--- src/rtl/serial_subtractor_if.sv ---
// serial_subtractor_if: start/busy/done handshake plus operand and result buses
interface serial_subtractor_if #(parameter int WIDTH = 8);
    logic             start;
    logic [WIDTH-1:0] a;
    logic [WIDTH-1:0] b;
    logic             busy;
    logic             done;
    logic [WIDTH-1:0] diff;
    logic             borrow;
    modport master (output start, a, b, input busy, done, diff, borrow);
    modport slave (input start, a, b, output busy, done, diff, borrow);
endinterface

--- src/rtl/serial_subtractor.sv ---
// serial_subtractor: bit-serial LSB-first a - b with registered borrow and start/busy/done handshake
module serial_subtractor #(parameter int WIDTH = 8) (
    input logic clk,
    input logic rst,
    serial_subtractor_if.slave bus
);
    localparam int CW = WIDTH > 1 ? $clog2(WIDTH) : 1;
    typedef enum logic [1:0] {IDLE, SHIFT, DONE} state_t;
    state_t state, state_n;
    logic [WIDTH-1:0] ra, rb, res, res_n, diff_q;
    logic [WIDTH:0] ext;
    logic [CW-1:0] cnt;
    logic br, br_n, d, borrow_q, accept, last;
    always_comb begin
        accept = bus.start && state != SHIFT;
        last = cnt == CW'(WIDTH - 1);
        d = ra[0] ^ rb[0] ^ br;
        br_n = (~ra[0] & rb[0]) | (~(ra[0] ^ rb[0]) & br);
        ext = {d, res};
        res_n = ext[WIDTH:1];
        state_n = state == SHIFT ? (last ? DONE : SHIFT) : (accept ? SHIFT : IDLE);
    end
    always_ff @(posedge clk) begin
        if (rst) begin
            state <= IDLE;
            ra <= '0;
            rb <= '0;
            res <= '0;
            br <= 1'b0;
            cnt <= '0;
            diff_q <= '0;
            borrow_q <= 1'b0;
        end else begin
            state <= state_n;
            if (accept) begin
                ra <= bus.a;
                rb <= bus.b;
                br <= 1'b0;
                cnt <= '0;
            end else if (state == SHIFT) begin
                ra <= ra >> 1;
                rb <= rb >> 1;
                br <= br_n;
                cnt <= cnt + CW'(1);
                res <= res_n;
                if (last) begin
                    diff_q <= res_n;
                    borrow_q <= br_n;
                end
            end
        end
    end
    assign bus.busy = state == SHIFT;
    assign bus.done = state == DONE;
    assign bus.diff = diff_q;
    assign bus.borrow = borrow_q;
endmodule
--- src/flat_wrapper.sv ---
// flat-port wrapper written by rule: the top's interface ports become plain ports
module serial_subtractor_flat 
#(parameter int WIDTH = 8)
  (clk, rst, bus_start, bus_a, bus_b, bus_busy, bus_done, bus_diff, bus_borrow);
  serial_subtractor_if #(.WIDTH(WIDTH)) bus_i ();
  input logic clk;
  input logic rst;
  input wire logic [$bits(bus_i.start)-1:0] bus_start;
  input wire logic [$bits(bus_i.a)-1:0] bus_a;
  input wire logic [$bits(bus_i.b)-1:0] bus_b;
  output wire logic [$bits(bus_i.busy)-1:0] bus_busy;
  output wire logic [$bits(bus_i.done)-1:0] bus_done;
  output wire logic [$bits(bus_i.diff)-1:0] bus_diff;
  output wire logic [$bits(bus_i.borrow)-1:0] bus_borrow;
  assign bus_i.start = bus_start;
  assign bus_i.a = bus_a;
  assign bus_i.b = bus_b;
  assign bus_busy = bus_i.busy;
  assign bus_done = bus_i.done;
  assign bus_diff = bus_i.diff;
  assign bus_borrow = bus_i.borrow;
  serial_subtractor #(.WIDTH(WIDTH)) u_core (.clk(clk), .rst(rst), .bus(bus_i));
endmodule
--- config.mk ---
export PLATFORM = ihp-sg13g2
export DESIGN_NAME = serial_subtractor_flat
export DESIGN_NICKNAME = d
export VERILOG_FILES = /design/src/rtl/serial_subtractor_if.sv /design/src/rtl/serial_subtractor.sv /design/src/flat_wrapper.sv
export SDC_FILE = /design/constraint.sdc
export NUM_CORES = 1
export LEC_CHECK = 0
export BUFFER_PORTS_ARGS = -buffer_cell sg13g2_buf_2
export CORE_MARGIN = 22
export CORE_UTILIZATION = 60
export DETAILED_ROUTE_END_ITERATION = 12
export PLACE_DENSITY = 0.86
export SLEW_MARGIN = 40
export SYNTH_ARGS = -nofsm -noshare
export SYNTH_HDL_FRONTEND = slang
export SYNTH_SLANG_ARGS = --single-unit
--- constraint.sdc ---
create_clock -name clk -period 1.9 [get_ports clk]
set_input_delay 0.19 -clock clk [delete_from_list [all_inputs] [get_ports clk]]
set_output_delay 0.19 -clock clk [all_outputs]
set_load 0.005 [all_outputs]
==> flow_metrics.env, run 1 <==
export IMPL_cts_reportedPaths_clkPinSlew_ns=0.04
export IMPL_end_kind="output port"
export IMPL_syn_area_um2=3220
export IMPL_synthCells=177
export IMPL_syn_area_per_cell_um2=18.2
export IMPL_worst_slew_pin_slew_ns=0.225
export IMPL_postCtsSetupBuffers=0
export IMPL_area_growth_pct=21.4
export IMPL_critPathTopFamily="buffers and inverters"
export IMPL_nets=278
export IMPL_slowest_delay_ns=0.20
export IMPL_globalplace_congestion=0.493
export IMPL_synth_area_top_cells="dfrbpq_1 (58%), nor2_1 (7.9%), mux2_1 (7.9%), nor3_1 (4.8%), nand2_1 (3.8%)"
export IMPL_start_kind="register"
export IMPL_cts_hold_buf=0
export IMPL_nWellTaps=0
export IMPL_drive_above_1_share=0.158
export IMPL_hp_class="input port to register"
export IMPL_drt_wl_total_um=5270
export IMPL_stdcell_area_um2=3910
export IMPL_fill_cells=241
export IMPL_cts_sinks=38
export IMPL_synthSimpleGateAreaFrac=0.219
export IMPL_ys_seq_elements=38
export IMPL_slew_headroom=0.910
export IMPL_fp_dieH_um=117
export IMPL_cts_max_path_buffers=2
export IMPL_antenna_found_initial=0
export IMPL_run_status="finished, final reports clean"
export IMPL_drt_iter0_drc=43
export IMPL_wl_metal3_um=2230
export IMPL_synth_yosys_seq_area_share=0.577
export IMPL_synth_top_area_share=0.577
export IMPL_ys_warn_count=1
export IMPL_p_per_area_nw_per_um2=407
export IMPL_grt_pass1_vias=1435
export IMPL_core_area_um2=5240
export IMPL_final_antenna_net_count=0
export IMPL_wl_metal4_um=84
export IMPL_post_route_min_period_ns=1.29
export IMPL_numCtsBuffers=9
export IMPL_worstPathCellList="nand2b_2, inv_2, buf_1, buf_1, buf_2"
export IMPL_fin_tns_setup_ns=0
export IMPL_io_pins=30
export IMPL_cp_required_ns=1.71
export IMPL_critPathMostFrequentCell="buf_1"
export IMPL_synth_top_cell_by_area="dfrbpq_1"
export IMPL_numPortBuffers=29
export IMPL_place_hpwl_um=4100
export IMPL_clk_latency_ns=0.22
export IMPL_synth_comb_area_leader="simple AND/OR/NAND/NOR gates"
export IMPL_hold_viol_final=0
export IMPL_period_share=0.680
export IMPL_htree_levels=3
export IMPL_vias=1335
export IMPL_dieArea_um2=13800
export IMPL_clock_fmax_ghz=0.774
export IMPL_dp_slack_ns=0.844
export IMPL_drc=0
export IMPL_wl_metal2_um=2950
export IMPL_grtUsageTotal=0.0575
export IMPL_drv_fanout=0
export IMPL_cts_resized=0
export IMPL_dpl_cell_area_um2=3770
export IMPL_overflow=0
export IMPL_grt_pass1_wl_um=8740
export IMPL_dr_pass1_iters=4
export IMPL_p_leak_nw=101
export IMPL_synthMuxAreaShare=0.0788
export IMPL_setup_ws_ns=0.608
export IMPL_crit_type="register to output port"
export IMPL_synth_xor_area_frac=0.0135
export IMPL_drv_cap=0
export IMPL_cp_num_buf_inv=4
export IMPL_setup_viol=0
export IMPL_die_w_um=117
export IMPL_cp_arrival_ns=1.10
export IMPL_cts_tree="done"
export IMPL_cp_slowest_cell="buf_1"
export IMPL_fin_skew_ns=0.00396
export IMPL_critPathMaxFanout=8
export IMPL_root_buffer="buf_4"
export IMPL_yosys_cell_types_count=21
export IMPL_rows=19
export IMPL_diodes=0
export IMPL_grt_max_degree=9
export IMPL_drt_wirelength_per_cell_um=20.4
export IMPL_finalMaxSlewViolations=0
export IMPL_synth_compound_area_frac=0.0782
export IMPL_viasPerCell=5.15
export IMPL_rsz0062_at_grt="false"
export IMPL_start_util=0.615
export IMPL_vdd_drop_max_mv=3.79
==> cell type report <==
cell class / instances / area [µm²] / area share
tie cells: 38 / 276 / 0.0705
flip-flops and latches: 38 / 1860 / 0.476
clock buffers: 9 / 131 / 0.0334
inverters: 1 / 7.26 / 0.00185
repair buffers: 44 / 372 / 0.0950
clock inverters: 2 / 10.9 / 0.00278
multi-input cells: 127 / 1260 / 0.321
==> Yosys cell counts <==
library cell and instances:
a21o_1 9, a21oi_1 12, a22oi_1 1, and2_1 9, buf_1 7, buf_2 2, buf_8 1, dfrbpq_1 38
inv_2 1, mux2_1 14, nand2_1 17, nand2b_2 1, nand3_1 1, nand3b_1 2, nor2_1 35, nor2b_1 3
nor3_1 17, nor3_2 1, o21ai_1 2, tiehi 1, xnor2_1 3
==> placed cells by master (no fill, tap or decap), types with 2 or more instances in the layout <==
cell type  instances
nor2_1            35
mux2_1            14
buf_1             15
nor2b_1            3
xnor2_1            3
inv_1              2
a21o_1             9
dfrbpq_1          38
o21ai_1            2
nor3_1            17
nand2_1           17
buf_2             29
a21oi_1           12
and2_1             9
nand3b_1           2
buf_4              9
tiehi             38
==> power by group <==
part / switching (W) / internal [W] / total, W
sequential: 0.0000128 / 0.00112 / 0.00113
combinational: 0.0000628 / 0.0000496 / 0.000112
clock: 0.000171 / 0.000176 / 0.000347
total: 0.000247 / 0.00134 / 0.00159
==> stage by stage <==
stage / hold WS [ns] / cells / total power, W / utilization
after global routing: 0.128 / 259 / 0.00164 / 0.747
after CTS: 0.132 / 259 / 0.00160 / 0.747
after floorplan: 0.277 / 214 / 0.00122 / -
after detailed placement: 0.299 / 248 / 0.00125 / 0.720
final: 0.140 / 259 / 0.00159 / 0.747
after global placement: 0.293 / 248 / 0.00125 / 0.720
==> routing by layer <==
metal   global-route usage  share of wire  vias up
Metal1                   -              -      745
Metal3              0.0871           0.42       18
Metal4             0.00138          0.016        0
Metal5                   0              0        -
Metal2               0.150           0.56      572
==> state kept, by name (all words and copies together) (netlist names) <==
register	flops
u_core.res	7
u_core.cnt	3
u_core.br	1
u_core.bus.diff	8
u_core.ra	8
u_core.state	2
u_core.rb	8
u_core.bus.borrow	1
==> worst paths after layout <==
check                  start             to  slack [ns]  cells past startpoint
max          u_core.state[1]       bus_busy        0.61                      5
max reg2reg  u_core.state[1]   u_core.rb[2]        0.85                      6
min                      rst      u_core.br        0.14                      2
min reg2reg    u_core.res[6]  u_core.res[5]        0.31                      2
==> logic make-up (layout without fill, tap and decap cells) <==
logic type	Yosys count	in the layout
multiplexers	14	14
XOR/XNOR	3	3
other	1	38
buffers and inverters	11	56
AO/OA/AOI/OAI	24	24
AND/OR/NAND/NOR	86	86
flip-flops	38	38
(Power assumes the default switching activity.)
==> run 2, diff against run 1 <==
--- a/config.mk
+++ b/config.mk
@@ -5,11 +5,12 @@
 export SDC_FILE = /design/constraint.sdc
 export NUM_CORES = 1
 export LEC_CHECK = 0
+export ABC_AREA = 1
 export BUFFER_PORTS_ARGS = -buffer_cell sg13g2_buf_2
 export CORE_MARGIN = 22
-export CORE_UTILIZATION = 60
+export CORE_UTILIZATION = 51
 export DETAILED_ROUTE_END_ITERATION = 12
-export PLACE_DENSITY = 0.86
+export PLACE_DENSITY = 0.77
 export SLEW_MARGIN = 40
 export SYNTH_ARGS = -nofsm -noshare
 export SYNTH_HDL_FRONTEND = slang
==> constraint.sdc (replaced) <==
create_clock -name clk -period 1.11 [get_ports clk]
set_input_delay 0.111 -clock clk [delete_from_list [all_inputs] [get_ports clk]]
set_output_delay 0.111 -clock clk [all_outputs]
set_load 0.005 [all_outputs]
==> run 2 against run 1 <==
Clock-buffer cell count is the same; first-iteration DRC count grew 23%; synthesized area grew 3.7%; combinational power grew 72%; clock skew grew 0.0010 ns; critical endpoint unchanged; power grew 72%; synthesized cell count grew 28%; clock power grew 76%.
==> flow_metrics.env, run 2 <==
export IMPL_synthCells=226
export IMPL_synth_yosys_seq_area_share=0.557
export IMPL_drv_fanout=0
export IMPL_syn_area_per_cell_um2=14.8
export IMPL_diodes=0
export IMPL_slew_headroom=0.936
export IMPL_fin_tns_setup_ns=0
export IMPL_holdWs_ns=0.0668
export IMPL_hp_class="input port to register"
export IMPL_cp_arrival_ns=0.89
export IMPL_layout_commonest_cell="nand2_1"
export IMPL_wl_metal3_um=2400
export IMPL_numPortBuffers=29
export IMPL_antenna_found_initial=0
export IMPL_post_route_min_period_ns=1.01
export IMPL_synth_top_cell_by_area="dfrbpq_1"
export IMPL_end_kind="output port"
export IMPL_grt_pass1_wl_um=9400
export IMPL_dieArea_um2=15600
export IMPL_grt_pass1_vias=1592
export IMPL_ys_warn_count=1
export IMPL_hold_viol_final=0
export IMPL_fin_skew_ns=0.00497
export IMPL_final_cell_mix="nand2_1 (57), nor2_1 (38), dfrbpq_1 (38), tiehi (38), buf_2 (31)"
export IMPL_grtUsageTotal=0.0544
export IMPL_start_util=0.522
export IMPL_dr_pass1_iters=4
export IMPL_run_status="finished, final reports clean"
export IMPL_cp_required_ns=1.00
export IMPL_synth_area_top_cells="dfrbpq_1 (56%), nand2_1 (12%), nor2_1 (8.2%), nand3_1 (6.5%), nor2b_1 (4.6%)"
export IMPL_setup_viol=0
export IMPL_drt_wirelength_per_cell_um=18.3
export IMPL_rows=21
export IMPL_wl_metal2_um=3200
export IMPL_numCtsBuffers=9
export IMPL_die_w_um=125
export IMPL_root_buffer="buf_4"
export IMPL_nets=332
export IMPL_period_share=0.906
export IMPL_crit_type="register to output port"
export IMPL_p_leak_nw=153
export IMPL_grt_max_degree=9
export IMPL_fin_cells=313
export IMPL_synthMostInstantiatedCell="nand2_1"
export IMPL_core_area_um2=6400
export IMPL_drt_wl_total_um=5730
export IMPL_drive_above_1_share=0.144
export IMPL_ys_seq_elements=38
export IMPL_setup_ws_ns=0.104
export IMPL_viasPerCell=4.98
export IMPL_synthFlopType="dfrbpq_1"
export IMPL_finalMaxSlewViolations=0
export IMPL_clock_fmax_ghz=0.994
export IMPL_p_per_area_nw_per_um2=670
export IMPL_syn_area_um2=3340
export IMPL_io_pins=30
export IMPL_wl_metal4_um=134
export IMPL_clk_latency_ns=0.22
export IMPL_start_kind="register"
export IMPL_globalplace_congestion=0.485
export IMPL_cts_hold_buf=0
export IMPL_htree_levels=3
export IMPL_dpl_cell_count=299
export IMPL_drc=0
export IMPL_overflow=0
export IMPL_cts_sinks=38
export IMPL_cts_max_path_buffers=2
export IMPL_dp_slack_ns=0.168
export IMPL_synth_top_area_share=0.557
export IMPL_rsz0062_at_grt="false"
export IMPL_vdd_drop_max_mv=4.69
export IMPL_drt_iter0_drc=53
export IMPL_nWellTaps=0
export IMPL_fp_dieH_um=125
export IMPL_area_growth_pct=22.6
export IMPL_final_antenna_net_count=0
export IMPL_critPathMaxFanout=8
export IMPL_worst_slew_pin_slew_ns=0.161
export IMPL_vias=1558
export IMPL_cts_tree="done"
export IMPL_yosys_cell_types_count=18
export IMPL_cts_reportedPaths_clkPinSlew_ns=0.04
export IMPL_drv_cap=0
export IMPL_place_hpwl_um=4570
export IMPL_synth_common_cells="nand2_1 (57), dfrbpq_1 (38), nor2_1 (38), nand3_1 (24), nor2b_1 (17)"
==> run 2: path summary, 6_finish.rpt <==
kind	start	endpoint	slack, ns	cells after the start
max	u_core.state[0]	bus_busy	0.10	5
min	bus_a[7]	u_core.ra[7]	0.07	3
max reg2reg	u_core.state[0]	u_core.bus.diff[4]	0.12	8
min reg2reg	u_core.res[2]	u_core.bus.diff[1]	0.29	2
==> run 2: repair_timing <==
action | CTS | global route
setup buffers | 0 | 3
pin swaps | 0 | 1
cloned | 0 | 0
setup endpoints to repair | 1 | 1
gates resized for setup | 1 | 1
==> run 2: where the power goes <==
group	internal (W)	total, W	switching (W)
clock network	0.000302	0.000611	0.000308
logic	0.0000801	0.000193	0.000113
registers	0.00192	0.00194	0.0000222
total	0.00230	0.00274	0.000444
==> run 2: area by class of cell <==
cell class / instances / area (µm²)
Tie cell: 38 / 276
Sequential cell: 38 / 1860
Inverter: 15 / 83.5
Timing Repair Buffer: 48 / 412
Clock inverter: 2 / 10.9
Multi-Input combinational cell: 163 / 1320
Fill cell: 376 / 2300
Clock buffer: 9 / 131
==> run 2: cells by family after synthesis <==
family | synth area share
buf+inv | 0.0450
xor+xnor | 0.00434
flops | 0.557
other cells | 0.00217
simple gates | 0.343
compound gates | 0.0488
==> run 2: routing by layer <==
layer,GRT usage,vias up,share of wire
Metal1,-,876,-
Metal4,0,0,0.023
Metal5,0,-,0
Metal3,0.0839,28,0.42
Metal2,0.141,654,0.56
==> run 2: through the flow <==
step	instance area [µm²]	utilization	power [W]
after floorplan	3610	-	0.00209
after global placement	3930	0.614	0.00214
after detailed placement	3930	0.614	0.00215
after CTS	4070	0.636	0.00276
after global routing	4100	0.640	0.00284
final	4100	0.640	0.00274
==> run 2: critical path, cell delays in order (launching register included) <==
cell	delay, ns
dfrbpq_1	0.20
inv_1	0.05
nor2_2	0.10
buf_4	0.14
buf_1	0.09
buf_2	0.09
